--- src/rtl/seq_ctrl_pkg.sv ---
// Shared types for the programmable sequence-detect controller:
// FSM state encoding and run status codes.
package seq_ctrl_pkg;

    typedef enum logic [1:0] {
        IDLE = 2'd0,
        ARM  = 2'd1,
        SCAN = 2'd2,
        DONE = 2'd3
    } state_t;

    localparam logic [1:0] ST_NONE    = 2'b00;
    localparam logic [1:0] ST_HIT     = 2'b01;
    localparam logic [1:0] ST_TIMEOUT = 2'b10;
    localparam logic [1:0] ST_ABORT   = 2'b11;

endpackage

--- src/rtl/seq_match_core.sv ---
// History shift register, saturating fill counter and length-masked compare.
// SEQ_CTRL_OVERLAP_EN keeps fill after a match so matches may overlap.
module seq_match_core
    import seq_ctrl_pkg::*;
#(
    parameter int PAT_W = 8,
    parameter int LEN_W = $clog2(PAT_W + 1)
) (
    input  logic             clk,
    input  logic             rst_n,
    input  logic             clr,
    input  logic             shift_en,
    input  logic             a,
    input  logic [PAT_W-1:0] pattern,
    input  logic [LEN_W-1:0] len,
    output logic             hit
);

    localparam logic [LEN_W-1:0] FILL_MAX = LEN_W'(PAT_W);

    // Only PAT_W-1 past bits are stored; the newest bit of the window is a itself.
    logic [PAT_W-2:0] r_hist;
    logic [LEN_W-1:0] r_fill;

    logic [PAT_W-1:0] w_hist_next;
    logic [PAT_W-1:0] w_mask;
    logic [LEN_W-1:0] w_fill_next;
    logic             w_hit;

    assign w_hist_next = {r_hist, a};
    assign w_fill_next = (r_fill == FILL_MAX) ? r_fill : r_fill + LEN_W'(1);

    for (genvar gi = 0; gi < PAT_W; gi++) begin : g_mask
        assign w_mask[gi] = (LEN_W'(gi) < len);
    end

    assign w_hit = shift_en && (w_fill_next >= len)
                && (((w_hist_next ^ pattern) & w_mask) == '0);
    assign hit   = w_hit;

    always_ff @(posedge clk or negedge rst_n) begin
        if (!rst_n) begin
            r_hist <= '0;
            r_fill <= '0;
        end else if (clr) begin
            r_hist <= '0;
            r_fill <= '0;
        end else if (shift_en) begin
            r_hist <= w_hist_next[PAT_W-2:0];
`ifdef SEQ_CTRL_OVERLAP_EN
            r_fill <= w_fill_next;
`else
            r_fill <= w_hit ? '0 : w_fill_next;
`endif
        end
    end

endmodule

--- src/rtl/seq_detect_ctrl.sv ---
// Controller: config handshake, IDLE/ARM/SCAN/DONE sequencing, run counters.
// Overlap behaviour selected by SEQ_CTRL_OVERLAP_EN inside seq_match_core.
module seq_detect_ctrl #(
    parameter int PAT_W = 8,
    parameter int CNT_W = 8,
    parameter int WIN_W = 16
) (
    input  logic                       clk,
    input  logic                       rst_n,
    input  logic                       cfg_valid,
    output logic                       cfg_ready,
    input  logic [PAT_W-1:0]           cfg_pattern,
    input  logic [$clog2(PAT_W+1)-1:0] cfg_len,
    input  logic [CNT_W-1:0]           cfg_limit,
    input  logic [WIN_W-1:0]           cfg_window,
    input  logic                       abort,
    input  logic                       a,
    input  logic                       a_valid,
    output logic                       match,
    output logic                       busy,
    output logic                       done,
    output logic [1:0]                 status,
    output logic [CNT_W-1:0]           match_cnt
);
    import seq_ctrl_pkg::*;

    localparam int               LEN_W   = $clog2(PAT_W + 1);
    localparam logic [LEN_W-1:0] LEN_MAX = LEN_W'(PAT_W);

    state_t           r_state;
    logic             r_cfg_ready;
    logic             r_busy;
    logic             r_done;
    logic             r_match;
    logic [1:0]       r_status;
    logic [CNT_W-1:0] r_match_cnt;
    logic [WIN_W-1:0] r_bit_cnt;
    logic [PAT_W-1:0] r_pattern;
    logic [LEN_W-1:0] r_len;
    logic [CNT_W-1:0] r_limit;
    logic [WIN_W-1:0] r_window;

    logic             w_accept;
    logic             w_shift;
    logic             w_hit;
    logic [LEN_W-1:0] w_len_clamped;
    logic [CNT_W-1:0] w_cnt_next;
    logic [WIN_W-1:0] w_bit_next;
    logic             w_limit_hit;
    logic             w_timeout;

    always_comb begin
        w_len_clamped = cfg_len;
        if (cfg_len == '0) begin
            w_len_clamped = LEN_W'(1);
        end else if (cfg_len > LEN_MAX) begin
            w_len_clamped = LEN_MAX;
        end
    end

    assign w_accept = cfg_valid && r_cfg_ready;
    // Abort wins over a same-cycle bit, so that bit never reaches the core.
    assign w_shift  = (r_state == SCAN) && a_valid && !abort;

    seq_match_core #(
        .PAT_W (PAT_W)
    ) u_core (
        .clk      (clk),
        .rst_n    (rst_n),
        .clr      (r_state == ARM),
        .shift_en (w_shift),
        .a        (a),
        .pattern  (r_pattern),
        .len      (r_len),
        .hit      (w_hit)
    );

    assign w_cnt_next  = (w_hit && !(&r_match_cnt)) ? r_match_cnt + CNT_W'(1) : r_match_cnt;
    assign w_bit_next  = r_bit_cnt + WIN_W'(1);
    assign w_limit_hit = (r_limit != '0) && (w_cnt_next == r_limit);
    assign w_timeout   = (r_window != '0) && (w_bit_next == r_window);

    always_ff @(posedge clk or negedge rst_n) begin
        if (!rst_n) begin
            r_state     <= IDLE;
            r_cfg_ready <= 1'b1;
            r_busy      <= 1'b0;
            r_done      <= 1'b0;
            r_match     <= 1'b0;
            r_status    <= ST_NONE;
            r_match_cnt <= '0;
            r_bit_cnt   <= '0;
            r_pattern   <= '0;
            r_len       <= '0;
            r_limit     <= '0;
            r_window    <= '0;
        end else begin
            r_match <= 1'b0;
            r_done  <= 1'b0;
            case (r_state)
                IDLE: begin
                    if (w_accept) begin
                        r_pattern   <= cfg_pattern;
                        r_len       <= w_len_clamped;
                        r_limit     <= cfg_limit;
                        r_window    <= cfg_window;
                        r_status    <= ST_NONE;
                        r_match_cnt <= '0;
                        r_cfg_ready <= 1'b0;
                        r_busy      <= 1'b1;
                        r_state     <= ARM;
                    end
                end
                ARM: begin
                    r_bit_cnt <= '0;
                    r_state   <= SCAN;
                end
                SCAN: begin
                    if (abort) begin
                        r_status <= ST_ABORT;
                        r_busy   <= 1'b0;
                        r_done   <= 1'b1;
                        r_state  <= DONE;
                    end else if (a_valid) begin
                        r_bit_cnt   <= w_bit_next;
                        r_match_cnt <= w_cnt_next;
                        r_match     <= w_hit;
                        // Hit outranks a timeout landing on the same bit.
                        if (w_limit_hit) begin
                            r_status <= ST_HIT;
                            r_busy   <= 1'b0;
                            r_done   <= 1'b1;
                            r_state  <= DONE;
                        end else if (w_timeout) begin
                            r_status <= ST_TIMEOUT;
                            r_busy   <= 1'b0;
                            r_done   <= 1'b1;
                            r_state  <= DONE;
                        end
                    end
                end
                DONE: begin
                    r_cfg_ready <= 1'b1;
                    r_state     <= IDLE;
                end
                default: begin
                    r_state <= IDLE;
                end
            endcase
        end
    end

    assign cfg_ready = r_cfg_ready;
    assign busy      = r_busy;
    assign done      = r_done;
    assign match     = r_match;
    assign status    = r_status;
    assign match_cnt = r_match_cnt;

endmodule

--- config.mk ---
export PLATFORM = ihp-sg13g2
export DESIGN_NAME = seq_detect_ctrl
export DESIGN_NICKNAME = d
export VERILOG_FILES = /design/src/rtl/seq_ctrl_pkg.sv /design/src/rtl/seq_match_core.sv /design/src/rtl/seq_detect_ctrl.sv
export SDC_FILE = /design/constraint.sdc
export NUM_CORES = 1
export LEC_CHECK = 0
export ABC_CLOCK_PERIOD_IN_PS = 5800
export BUFFER_PORTS_ARGS = -buffer_cell sg13g2_buf_2
export CORE_ASPECT_RATIO = 1.25
export CORE_UTILIZATION = 63
export CTS_BUF_LIST = sg13g2_buf_8
export CTS_CLUSTER_DIAMETER = 40
export CTS_CLUSTER_SIZE = 6
export DETAILED_ROUTE_END_ITERATION = 16
export MAX_ROUTING_LAYER = Metal4
export PLACE_DENSITY = 0.9
export SYNTH_ARGS = -nofsm -noshare
export SYNTH_HDL_FRONTEND = slang
export SYNTH_SLANG_ARGS = --single-unit
--- constraint.sdc ---
create_clock -name clk -period 5.8 [get_ports clk]
set_clock_uncertainty 0.2 [all_clocks]
set_input_delay 0.29 -clock clk [delete_from_list [all_inputs] [get_ports clk]]
set_output_delay 0.29 -clock clk [all_outputs]
set_load 0.1 [all_outputs]
Word level (Yosys, flattened, before mapping)
Index checks and enable logic that the tools add are counted.

Bits in writable memories: 0. Register bits: 79. Memories: 0. Latch bits: 0. ROM bits: 0.

Equality and inequality tests: 11. Shift operators: 0. Div/mod/pow operators: 0. Multiplexer cells: 44. Reduce and logical (&&, ||, !) cells: 26. $mul: 0. Bitwise operators: 2. Magnitude comparators: 10. Add/subtract/negate cells: 3.

Operator list (number): $mux 16 (2); $mux 8 (4); $pmux 16 s2 (1); $mux 4 (6); $mux 2 (10); $add 16x1->16 const B (1); $eq 16x16->1 (1); $lt 3x4->1 const A (4); $pmux 8 s2 (1); $reduce_bool 16->1 (1); $mux 1 (14); $mux 7 (2); $add 8x1->8 const B (1); $and 8x8->8 (1); $eq 8x8->1 (1); $logic_and 1x1->1 (8); $logic_not 8->1 (1); $lt 1x4->1 const A (2); $lt 2x4->1 const A (2); $pmux 2 s4 (1); $reduce_and 4->1 (2); $reduce_and 8->1 (1); $reduce_bool 2->1 (4); $reduce_bool 8->1 (1); 17 further kinds (24).

Logic depth before layout (Yosys ltp)
Gate-level depths: netlist (run 1).

Word-level depth: 13. Gate-level depth with buffers: 12.

Hierarchy
Synthesis (run 1) repeated with hierarchy kept, for this count alone.

Cell total of the unflattened synthesis: 523. Area total of the unflattened synthesis: 8541.9 um^2.

By module, submodules not included: seq_detect_ctrl (cells each 428, seq. area each 3331.2 um^2, instances 1, area each 7143.1 um^2); seq_match_core (cells each 95, seq. area each 538.9 um^2, instances 1, area each 1398.9 um^2).

Worst setup path after synthesis (run 1)
OpenSTA, ideal clock, no wires.

Path type: register to register. From: reg r_match_cnt[3] (netlist: match_cnt[3]). To: reg r_status[1] (netlist: status[1]). Path slack: 3.727 ns. Period minus slack after synthesis: 2.073 ns. Cell stages (with the launch flop): 11. Arrival time: 1.735 ns. Required time: 5.462 ns. Setup time: 0.138 ns. Cells stage by stage: dfrbpq_1 -> buf_1 -> and2_1 -> and4_1 -> nor2_1 -> and3_1 -> nand3_1 -> mux2_1 -> nor4_2 -> and2_1 -> a221oi_1.

Cells in the longest elaborated chain, start to end: 10. Elaborated cells on any way between the ends: 13. Those cells by class: add/sub: 1; eq/ne: 2; mux: 5; reduce/logical: 5.

RTL lines: start, declared (RTL line seq_detect_ctrl.sv:36) `logic [CNT_W-1:0] r_match_cnt;`; start signal, assigned (RTL line seq_detect_ctrl.sv:126) `r_match_cnt <= w_cnt_next;`; branches (longest 3 deep; another with $add 8x1->8); $mux 8 * (RTL line seq_detect_ctrl.sv:78) `assign w_cnt_next = (w_hit && !(&r_match_cnt)) ? r_match_cnt + CNT_W'(1) : r_match_cnt;`; $eq 8x8->1 * (RTL line seq_detect_ctrl.sv:80) `assign w_limit_hit = (r_limit != '0) && (w_cnt_next == r_limit);`; $logic_and 1x1->1 * (RTL line seq_detect_ctrl.sv:80); $mux 2 (RTL line seq_detect_ctrl.sv:129) `if (w_limit_hit) begin`; $mux 2 (RTL line seq_detect_ctrl.sv:124) `end else if (a_valid) begin`; $mux 2 (RTL line seq_detect_ctrl.sv:119) `if (abort) begin`; $pmux 2 s2 (RTL line seq_detect_ctrl.sv:100) `case (r_state)`; end signal, assigned (RTL line seq_detect_ctrl.sv:120) `r_status <= ST_ABORT;`; end signal, assigned (RTL line seq_detect_ctrl.sv:130) `r_status <= ST_HIT;`; end signal, assigned (RTL line seq_detect_ctrl.sv:135) `r_status <= ST_TIMEOUT;`; end, declared (RTL line seq_detect_ctrl.sv:35) `logic [1:0] r_status;`.

Mark *: on every way between the ends. The select of a mux whose other input is x is not followed. A chain may end at the register's enable or synchronous reset.

Worst setup path after layout (run 1)
From: reg r_bit_cnt[2]. To: reg r_status[0] (netlist: status[0]).

Cells in the longest elaborated chain, start to end: 5.

RTL lines: start, declared (RTL line seq_detect_ctrl.sv:37) `logic [WIN_W-1:0] r_bit_cnt;`; start signal, assigned (RTL line seq_detect_ctrl.sv:125) `r_bit_cnt <= w_bit_next;`; $add 16x1->16 (RTL line seq_detect_ctrl.sv:79) `assign w_bit_next = r_bit_cnt + WIN_W'(1);`; $eq 16x16->1 (RTL line seq_detect_ctrl.sv:81) `assign w_timeout = (r_window != '0) && (w_bit_next == r_window);`; $logic_and 1x1->1 (RTL line seq_detect_ctrl.sv:81); $ne 4x4->1 (no line); $reduce_and 4->1 (no line); end signal, assigned (RTL line seq_detect_ctrl.sv:90) `r_status <= ST_NONE;`; end signal, assigned (RTL line seq_detect_ctrl.sv:107) `r_status <= ST_NONE;`; end signal, assigned (RTL line seq_detect_ctrl.sv:120).

Every way passes these cells.

==> results of run 1 <==
-- final cells by class --
cell class | count | area share [%]
multi-input cells | 364 | 43.7
flip-flops and latches | 79 | 42.4
repair buffers | 88 | 8.09
clock buffers | 17 | 4.39
inverters | 23 | 1.37
clock inverters | 1 | 0.0596
-- worst reg2reg max path, stage delays in order (launching register included) --
cell and delay (ns):
dfrbpq_1 0.26, nand4_1 0.38, nor3_2 0.29, buf_1 0.21, and3_1 0.20, mux2_1 0.18
nor2_1 0.06, nand4_1 0.25, or2_1 0.17, a221oi_1 0.14, nor2_1 0.05
-- kinds of logic after synthesis --
group | synth area share, %
AO/OA/AOI/OAI | 14.0
flip-flops | 46.0
buffers and inverters | 6.64
multiplexers | 8.41
XOR/XNOR | 4.83
AND/OR/NAND/NOR | 20.2
-- Yosys cell counts, types with 8 or more instances --
cell type and n:
nand2_1 29, and4_1 8, xnor2_1 13, nor4_1 10, nor2_1 21, and2_1 13
a22oi_1 9, xor2_1 15, nor2b_1 12, nor3_1 12, nand3_1 25, nand2b_1 11
dfrbpq_1 79, mux2_1 39, o21ai_1 72, buf_1 30, a21o_1 12, a21oi_1 19
inv_1 23
-- worst paths after layout --
| check | endpoint | cells past startpoint |
|---|---|---|
| min in group asynchronous | r_state[0] | 1 |
| worst max-delay path | status[0] | 10 |
| worst min register to register | cfg_ready | 2 |
| worst min-delay path | r_limit[0] | 3 |
| worst max register to register | status[0] | 10 |
| max in group asynchronous | u_core.r_hist[6] | 4 |
-- stage by stage --
stage / instances / area (um2)
after detailed placement: 554 / 8720
after floorplan: 508 / 8420
after CTS: 572 / 9130
after global placement: 554 / 8720
after global routing: 572 / 9130
final: 572 / 9130
-- where the power goes --
part / internal, uW / switching [uW]
Sequential: 972 / 115
Combinational: 233 / 302
Clock: 213 / 136
-- flip-flops by register name, indices dropped and copies added (netlist names) --
register       count
r_window          16
r_state            2
r_bit_cnt         16
u_core.r_hist      7
r_len              4
match              1
busy               1
match_cnt          8
status             2
u_core.r_fill      4
cfg_ready          1
r_limit            8
r_pattern          8
done               1
-- layer usage --
metal / vias up / track usage, % / share of wire (%)
Metal1: 1969 / - / -
Metal2: 1781 / 26.7 / 53
Metal3: 205 / 12.6 / 39
Metal4: 0 / 1.03 / 8.2
Metal5: - / - / 0
==> results.yml, run 1 <==
grt:
  grt_pass1_vias: 3887
  track_usage_pct: 13.3
  grt_max_degree: 17
  grt-ovfl-total: 0
  antenna_found_initial: 0
  grt_first_pass_wirelength_um: 24700
setup_path:
  criticalPathCategory: "reg2reg"
  crit_chain: "nand4_1 > nor3_2 > buf_1 > and3_1 > mux2_1 > nor2_1 > nand4_1 > or2_1 > a221oi_1 > nor2_1"
  path_buf_inv: 1
  worstSetupStartpointType: "flip-flop"
  cp_slowest_cell: "nand4_1"
  r2r_setup_slack_ns: 3.32
  worstReg2RegStart: "r_bit_cnt[2]"
  slowest_delay_ns: 0.38
  cp-end-kind: "flip-flop"
  worst_ep_required_time_ns: 5.71
  critPathLaunch: "r_bit_cnt[2]"
  cp.arrival_ns: 2.40
  critPathMaxFanout: 8
  critPathTopFamily: "simple AND/OR/NAND/NOR gates"
placement:
  port_buffers: 55
  place_ws_ns: 3.36
  gp_congestion: 0.625
  dp_hpwl_um: 11400
synth:
  yosysTopAreaCell: "dfrbpq_1"
  yosys_warnings: 1
  ys_seq_elements: 79
  synth-main-ff-cell: "dfrbpq_1"
  netlist_area_um2: 8420
  yosysSeqAreaShare_pct: 46.0
  synth_area_leaders: "dfrbpq_1 46%, mux2_1 8.4%, o21ai_1 7.8%"
  syn-num-nets: 550
  synthCells: 508
  synth_top_area_share_pct: 46.0
  syn-mean-instance-area_um2: 16.6
  synth.distinct_cells: 35
route:
  drt-metal2-wl_um: 7950
  drc: 0
  wl_metal4_um: 1220
  ant_nets: 0
  routed-wl-metal3_um: 5770
  dr_total_vias: 3955
  drt-vias-per-instance: 6.91
  totalWireLength_um: 14900
  drt_iter0_drc: 398
  wl_per_cell_um: 26.1
  first_pass_iters: 4
layout:
  fillers: 575
  diodes: 0
  finish.utilization_pct: 71.2
  regArea_um2: 3870
  final_cell_mix: "79 x dfrbpq_1, 72 x o21ai_1, 55 x buf_2"
  nets: 615
  syn_to_final_growth_pct: 8.45
  layout_commonest_cell: "dfrbpq_1"
  multi_input_area_um2: 3990
  drive_gt1_share_pct: 14.3
sta:
  final.period_utilization_pct: 42.8
  slew_headroom_pct: 84.3
  fmax_ghz: 0.403
  drv_fanout: 1
  final_max_slew_viol_count: 0
  worst_slew_pin_slew_ns: 0.393
  setup_tns_ns: 0
  setup_viol: 0
  setup_ws_ns: 3.32
  fin_hold_ws_ns: 0.0221
  rsz0062_at_grt: "no"
  hold_viol: 0
  fin_crit_ns: 2.48
floorplan:
  start_util_pct: 65.7
  fp.dieW_um: 138
  n_tap_cell: 0
  ios: 56
  rows: 33
  design.die.area_um2: 22700
  core_area_um2: 12800
  fp.dieH_um: 164
hold_path:
  hold_start: "cfg_limit[0]"
  hold_path_class: "in2reg"
cts:
  numCtsBuffers: 17
  post_cts_resized: 0
  clock-root-buffer: "buf_8"
  clk_latency_ns: 0.23
  cts_tree: "built"
  ctsHoldBuffers: 0
  clock-sinks: 79
  clock_path_buffers: 2
  cts_setup_buffers: 0
  cts-htree-levels: 4
  clk_pin_slew_worst_paths_ns: 0.03
power_and_ir_drop:
  finalPower_uw: 1970
  max-vdd-ir-drop_v: 0.00204
  leakagePower_uw: 0.288
  p_per_area_nw_per_um2: 216
status:
  violations: "fanout limit"
  status: "finished, violations left"
job:
  maxCapViolations: 0
Note: power is estimated with default switching activity, not from simulation.
==> run 2: changes to the inputs <==
--- a/config.mk
+++ b/config.mk
@@ -5,16 +5,16 @@
 export SDC_FILE = /design/constraint.sdc
 export NUM_CORES = 1
 export LEC_CHECK = 0
-export ABC_CLOCK_PERIOD_IN_PS = 5800
+export ABC_CLOCK_PERIOD_IN_PS = 2240
 export BUFFER_PORTS_ARGS = -buffer_cell sg13g2_buf_2
 export CORE_ASPECT_RATIO = 1.25
-export CORE_UTILIZATION = 63
+export CORE_UTILIZATION = 54
 export CTS_BUF_LIST = sg13g2_buf_8
 export CTS_CLUSTER_DIAMETER = 40
 export CTS_CLUSTER_SIZE = 6
 export DETAILED_ROUTE_END_ITERATION = 16
 export MAX_ROUTING_LAYER = Metal4
-export PLACE_DENSITY = 0.9
+export PLACE_DENSITY = 0.82
 export SYNTH_ARGS = -nofsm -noshare
 export SYNTH_HDL_FRONTEND = slang
 export SYNTH_SLANG_ARGS = --single-unit
==> constraint.sdc (replaced) <==
create_clock -name clk -period 2.24 [get_ports clk]
set_clock_uncertainty 0.2 [all_clocks]
set_input_delay 0.112 -clock clk [delete_from_list [all_inputs] [get_ports clk]]
set_output_delay 0.112 -clock clk [all_outputs]
set_load 0.1 [all_outputs]
==> results.yml, run 2 (same netlist as run 1, synthesis figures left out) <==
status:
  status: "finished, violations left"
  violations: "fanout limit"
power_and_ir_drop:
  p_per_area_nw_per_um2: 523
  leakagePower_uw: 0.396
  max-vdd-ir-drop_v: 0.00671
  finalPower_uw: 5170
grt:
  track_usage_pct: 11.9
  antenna_found_initial: 0
  grt_max_degree: 17
  grt_pass1_vias: 4052
  grt-ovfl-total: 0
  grt_first_pass_wirelength_um: 25600
layout:
  fillers: 739
  final_cell_mix: "79 x dfrbpq_1, 72 x o21ai_1, 58 x buf_2"
  top_regs: "r_bit_cnt: 16 flops, r_window: 16 flops"
  syn_to_final_growth_pct: 17.6
  layout_commonest_cell: "dfrbpq_1"
  diodes: 0
  final_cell_area_um2: 9900
  nets: 670
  drive_gt1_share_pct: 13.6
cts:
  clock-root-buffer: "buf_8"
  cts-htree-levels: 4
  clk_pin_slew_worst_paths_ns: 0.03
  cts_tree: "built"
  numCtsBuffers: 17
  clock-sinks: 79
  clock_path_buffers: 2
  clk_latency_ns: 0.23
route:
  drc: 0
  routed-wl-metal3_um: 6010
  wl_per_cell_um: 24.9
  drt-metal2-wl_um: 8770
  totalWireLength_um: 15600
  ant_nets: 0
  first_pass_iters: 4
  wl_metal4_um: 836
  drt-vias-per-instance: 6.47
  drt_iter0_drc: 299
  dr_total_vias: 4054
placement:
  gp_congestion: 0.619
  placed_area_um2: 8780
  port_buffers: 55
  dp_hpwl_um: 11700
setup_path:
  critPathLaunch: "a"
  cp_slowest_cell: "dlygate4sd3_1"
  cp.arrival_ns: 1.97
  cp-end-kind: "flip-flop"
  worst_ep_required_time_ns: 2.12
  worstReg2RegStart: "u_core.r_fill[1]"
  criticalPathCategory: "in2reg"
  r2r_setup_slack_ns: 0.17
  critPathMaxFanout: 4
  rr_worst_depth: 11
  worstSetupStartpointType: "input port"
  crit_chain: "dlygate4sd3_1 > buf_2 > xor2_1 > a22oi_1 > and4_2 > nand3_1 > buf_1 > buf_1 > o21ai_1 > o21ai_1 > or3_1 > and2_1 > a221oi_1"
  r2r-end: "status[1]"
  slowest_delay_ns: 0.37
floorplan:
  rows: 36
  fp.dieH_um: 175
  fp.dieW_um: 147
  start_util_pct: 55.5
  ios: 56
  design.die.area_um2: 25600
  n_tap_cell: 0
  core_area_um2: 15200
sta:
  setup_tns_ns: 0
  drv_fanout: 1
  final.period_utilization_pct: 93.1
  setup_viol: 0
  hold_viol: 0
  slew_headroom_pct: 85.4
  final_max_slew_viol_count: 0
  fin_crit_ns: 2.08
  rsz0062_at_grt: "no"
  fmax_ghz: 0.480
  worst_slew_pin_slew_ns: 0.366
hold_path:
  hold_path_class: "in2async"
job:
  maxCapViolations: 0
## run 2: how the worst max path moves through the flow
stage / cells past startpoint / end / slack (ns)
2_1_floorplan: 10 / status[1] / 0.17
3_3_place_gp: 9 / status[1] / 0.21
3_5_place_dp: 9 / status[1] / 0.06
4_1_cts: 9 / status[1] / 0.08
5_1_grt: 10 / status[1] / 0.009
6_report: 13 / status[1] / 0.16
## run 2: area by class of cell
| cell class | count | area, um2 | area share (%) |
|---|---|---|---|
| Sequential cell | 79 | 3870 | 39.1 |
| Multi-Input combinational cell | 364 | 3990 | 40.3 |
| Inverter | 23 | 125 | 1.27 |
| Timing Repair Buffer | 143 | 1510 | 15.2 |
| Clock inverter | 1 | 5.44 | 0.0550 |
| Clock buffer | 17 | 401 | 4.05 |
## run 2: layer usage
| metal | vias to the layer above | track usage [%] | share of wire, % |
|---|---|---|---|
| Metal5 | - | - | 0 |
| Metal4 | 0 | 0.373 | 5.4 |
| Metal3 | 120 | 11.4 | 38 |
| Metal2 | 1849 | 24.2 | 56 |
| Metal1 | 2085 | - | - |
## run 2: stage by stage
| step | cells | util [%] | hold WS [ns] | setup WS (ns) |
|---|---|---|---|---|
| after detailed placement | 561 | 57.9 | 0.0811 | 0.0642 |
| after global routing | 627 | 65.3 | 0.0701 | 0.00932 |
| after floorplan | 508 | - | -0.00647 | 0.167 |
| after global placement | 561 | 57.9 | 0.0718 | 0.208 |
| after CTS | 619 | 64.9 | 0.0651 | 0.0777 |
| final | 627 | 65.3 | 0.0795 | 0.155 |
## run 2: worst max-delay path, delay by kind of cell
family          cells  cell delay, ns
buf+inv             4            0.65
simple gates        4            0.64
compound gates      4            0.45
xor+xnor            1            0.12
## run 2: where the power goes
| group | total [uW] | switching (uW) | internal [uW] |
|---|---|---|---|
| Sequential | 2830 | 308 | 2520 |
| Clock | 902 | 349 | 552 |
| Combinational | 1440 | 786 | 657 |
| Total | 5170 | 1440 | 3730 |
## run 2: what timing repair did
item | in CTS | in global routing
hold buffers | 40 | 0
resized for setup | 0 | 0
setup endpoints to repair | 0 | 4
setup buffers | 0 | 8
hold endpoints to repair | 42 | 0
==> run 3: changes to the inputs <==
--- a/config.mk
+++ b/config.mk
@@ -5,16 +5,18 @@
 export SDC_FILE = /design/constraint.sdc
 export NUM_CORES = 1
 export LEC_CHECK = 0
-export ABC_CLOCK_PERIOD_IN_PS = 2240
+export ABC_AREA = 1
+export ABC_CLOCK_PERIOD_IN_PS = 1700
 export BUFFER_PORTS_ARGS = -buffer_cell sg13g2_buf_2
 export CORE_ASPECT_RATIO = 1.25
-export CORE_UTILIZATION = 54
+export CORE_UTILIZATION = 53
 export CTS_BUF_LIST = sg13g2_buf_8
 export CTS_CLUSTER_DIAMETER = 40
 export CTS_CLUSTER_SIZE = 6
 export DETAILED_ROUTE_END_ITERATION = 16
 export MAX_ROUTING_LAYER = Metal4
 export PLACE_DENSITY = 0.82
+export RECOVER_POWER = 25
 export SYNTH_ARGS = -nofsm -noshare
 export SYNTH_HDL_FRONTEND = slang
 export SYNTH_SLANG_ARGS = --single-unit
==> constraint.sdc (replaced) <==
create_clock -name clk -period 1.7 [get_ports clk]
set_clock_uncertainty 0.2 [all_clocks]
set_input_delay 0.085 -clock clk [delete_from_list [all_inputs] [get_ports clk]]
set_output_delay 0.085 -clock clk [all_outputs]
set_load 0.1 [all_outputs]
==> results.yml, run 3 <==
setup_path:
  cp_slowest_cell: "dfrbpq_1"
  critPathMaxFanout: 5
  cp.arrival_ns: 2.20
  slowest_delay_ns: 0.20
  criticalPathCategory: "reg2reg"
  worstSetupStartpointType: "flip-flop"
  worst_ep_required_time_ns: 1.61
  crit_chain: "nand3_1 > xnor2_1 > nand2_1 > nand2_1 > nand3_1 > nor3_1 > buf_2 > nand3_1 > buf_2 > nand3_1 > nand2_1 > nor2_2 > nand2_2 > nor2_2 > nand2_2 > nand2_2 > nand2_2 > nand2_2 > nand2_2 > nand2_2 > nand2_2"
  crit_top_cell: "nand2_2"
  r2r_setup_slack_ns: -0.59
  cp-end-kind: "flip-flop"
grt:
  grt_max_degree: 17
  antenna_found_initial: 0
  grt-ovfl-total: 0
  track_usage_pct: 14.2
  grt_first_pass_wirelength_um: 27700
  grt_pass1_vias: 4284
layout:
  nets: 783
  diodes: 0
  final_cell_area_um2: 10400
  finish.utilization_pct: 76.1
  fillers: 536
  final_cell_mix: "138 x buf_1, 85 x nand2_1, 77 x dfrbpq_1"
  drive_gt1_share_pct: 19.7
  syn_to_final_growth_pct: 38.3
  layout_commonest_cell: "buf_1"
  fin_cells: 740
  top_regs: "r_bit_cnt: 16 flops, r_window: 16 flops"
power_and_ir_drop:
  p_sw_uw: 2350
  swShare_pct: 31.0
  max-vdd-ir-drop_v: 0.0108
  leakagePower_uw: 0.292
  p_per_area_nw_per_um2: 731
  seqPwrFrac_pct: 49.0
  power.share.combinational_pct: 35.1
  p_int_uw: 5230
  power_frac_clock_pct: 15.9
cts:
  clk_latency_ns: 0.23
  clock-root-buffer: "buf_8"
  clock-sinks: 79
  cts-htree-levels: 4
  clk_pin_slew_worst_paths_ns: 0.03
  clock_path_buffers: 2
  cts_tree: "built"
  numCtsBuffers: 17
synth:
  yosysSeqAreaShare_pct: 51.6
  synthCells: 480
  yosysTopAreaCell: "dfrbpq_1"
  synth.most_common_cell: "nand2_1"
  netlist_top_cells_count: "107 x nand2_1, 79 x dfrbpq_1, 52 x inv_1, 43 x o21ai_1, 39 x nor2_1"
  synth.distinct_cells: 24
  syn-mean-instance-area_um2: 15.6
  synth_top_area_share_pct: 51.6
  ys_seq_elements: 79
  synth-main-ff-cell: "dfrbpq_1"
  syn-num-nets: 522
  netlist_area_um2: 7500
  yosys_warnings: 1
  synth_area_leaders: "dfrbpq_1 52%, nand2_1 10%, mux2_1 5.8%"
sta:
  final.period_utilization_pct: 135
  fmax_ghz: 0.437
  rsz0062_at_grt: "yes"
  fin_crit_ns: 2.29
  worst_slew_pin_slew_ns: 0.250
  setup_tns_ns: -3.51
  hold_viol: 0
  final_max_slew_viol_count: 0
  slew_headroom_pct: 90.0
  setup_viol: 12
  drv_fanout: 1
  setup_ws_ns: -0.589
status:
  violations: "fanout limit, setup timing"
  status: "finished, violations left"
hold_path:
  hold_path_class: "in2reg"
placement:
  dp.cells: 666
  port_buffers: 55
  place_ws_ns: -0.576
  dp_hpwl_um: 11700
  gp_congestion: 0.595
  placed_area_um2: 9000
route:
  totalWireLength_um: 17400
  drt_iter0_drc: 372
  first_pass_iters: 5
  wl_per_cell_um: 23.6
  ant_nets: 0
  dr_total_vias: 4357
  drt-vias-per-instance: 5.89
  drc: 0
floorplan:
  design.die.area_um2: 23800
  fp.dieH_um: 168
  n_tap_cell: 0
  start_util_pct: 55.0
  core_area_um2: 13600
  rows: 34
  ios: 56
  fp.dieW_um: 141
job:
  maxCapViolations: 0
==> run 3: changes by cell type after synthesis, moves of 8 or more <==
cell / previous run / this run
nor2b_1: 12 / 1
nor2_1: 21 / 39
mux2_1: 39 / 24
o21ai_1: 72 / 43
buf_1: 30 / 12
and4_1: 8 / 0
nand2_1: 29 / 107
nor3_1: 12 / 4
nand3_1: 25 / 33
a22oi_1: 9 / 1
a21o_1: 12 / 1
inv_1: 23 / 52
and2_1: 13 / 0
==> run 3: power by group through the flow <==
stage / registers [uW] / logic (uW) / clock network, uW
after floorplan: 4020 / 1200 / 0
after global placement: 3690 / 2260 / 0
after detailed placement: 3700 / 2360 / 0
after CTS: 3690 / 2470 / 1220
after global routing: 3770 / 2890 / 1300
final: 3710 / 2660 / 1200
==> run 3: metal layers <==
layer | GRT usage, % | vias up | share of wire, % | routed length [um]
Metal1 | - | 2156 | - | -
Metal2 | 29.3 | 1940 | 55 | 9630
Metal3 | 12.8 | 261 | 35 | 6030
Metal4 | 1.01 | 0 | 10 | 1780
Metal5 | - | - | 0 | 0
==> run 3: through the flow <==
step | power [uW] | hold WS (ns)
after floorplan | 5220 | -0.0180
after detailed placement | 6060 | 0.0634
after global placement | 5950 | 0.0607
after global routing | 7970 | 0.0881
after CTS | 7390 | 0.0430
final | 7580 | 0.0762
==> run 3: path summary, 6_finish.rpt <==
kind                       cells after the start                to              from
min in group asynchronous                      2       r_window[6]             rst_n
hold reg to reg                                2              busy              busy
hold / removal                                 5  u_core.r_hist[5]             abort
setup / recovery                              21         status[0]  u_core.r_fill[0]
max in group asynchronous                      4       r_window[0]             rst_n
setup reg to reg                              21         status[0]  u_core.r_fill[0]
==> run 3: cell families (layout without fill, tap and decap cells) <==
logic type / after synthesis / count (layout) / share of synthesized area, %
and+or+nand+nor: 218 / 218 / 23.7
DFF: 79 / 79 / 51.6
muxes: 24 / 24 / 5.81
AOI/OAI and AO/OA: 62 / 62 / 7.57
xor gates and xnor gates: 31 / 31 / 6.00
buffers and inverters: 66 / 326 / 5.37
==> run 3: what timing repair did <==
action | 4_1_cts | 5_1_grt
setup endpoints to repair | 18 | 23
endpoints found under the hold margin | 47 | 0
setup buffers | 12 | 13
gates resized for setup | 13 | 38
hold buffers | 44 | 0
pin swaps | 7 | 31
==> run 3: area by class of cell <==
class | count | area [um2] | share of cell area (%)
Sequential cell | 79 | 3870 | 37.3
Multi-Input combinational cell | 335 | 3370 | 32.5
Timing Repair Buffer | 256 | 2430 | 23.4
Clock buffer | 17 | 401 | 3.86
Inverter | 52 | 296 | 2.85
Clock inverter | 1 | 5.44 | 0.0525
==> run 3: critical path: cells and delay by family (launching register included) <==
kind / cells / cell delay [ns]
XOR/XNOR: 1 / 0.18
buffers and inverters: 2 / 0.24
flip-flops: 1 / 0.20
AND/OR/NAND/NOR: 18 / 1.35
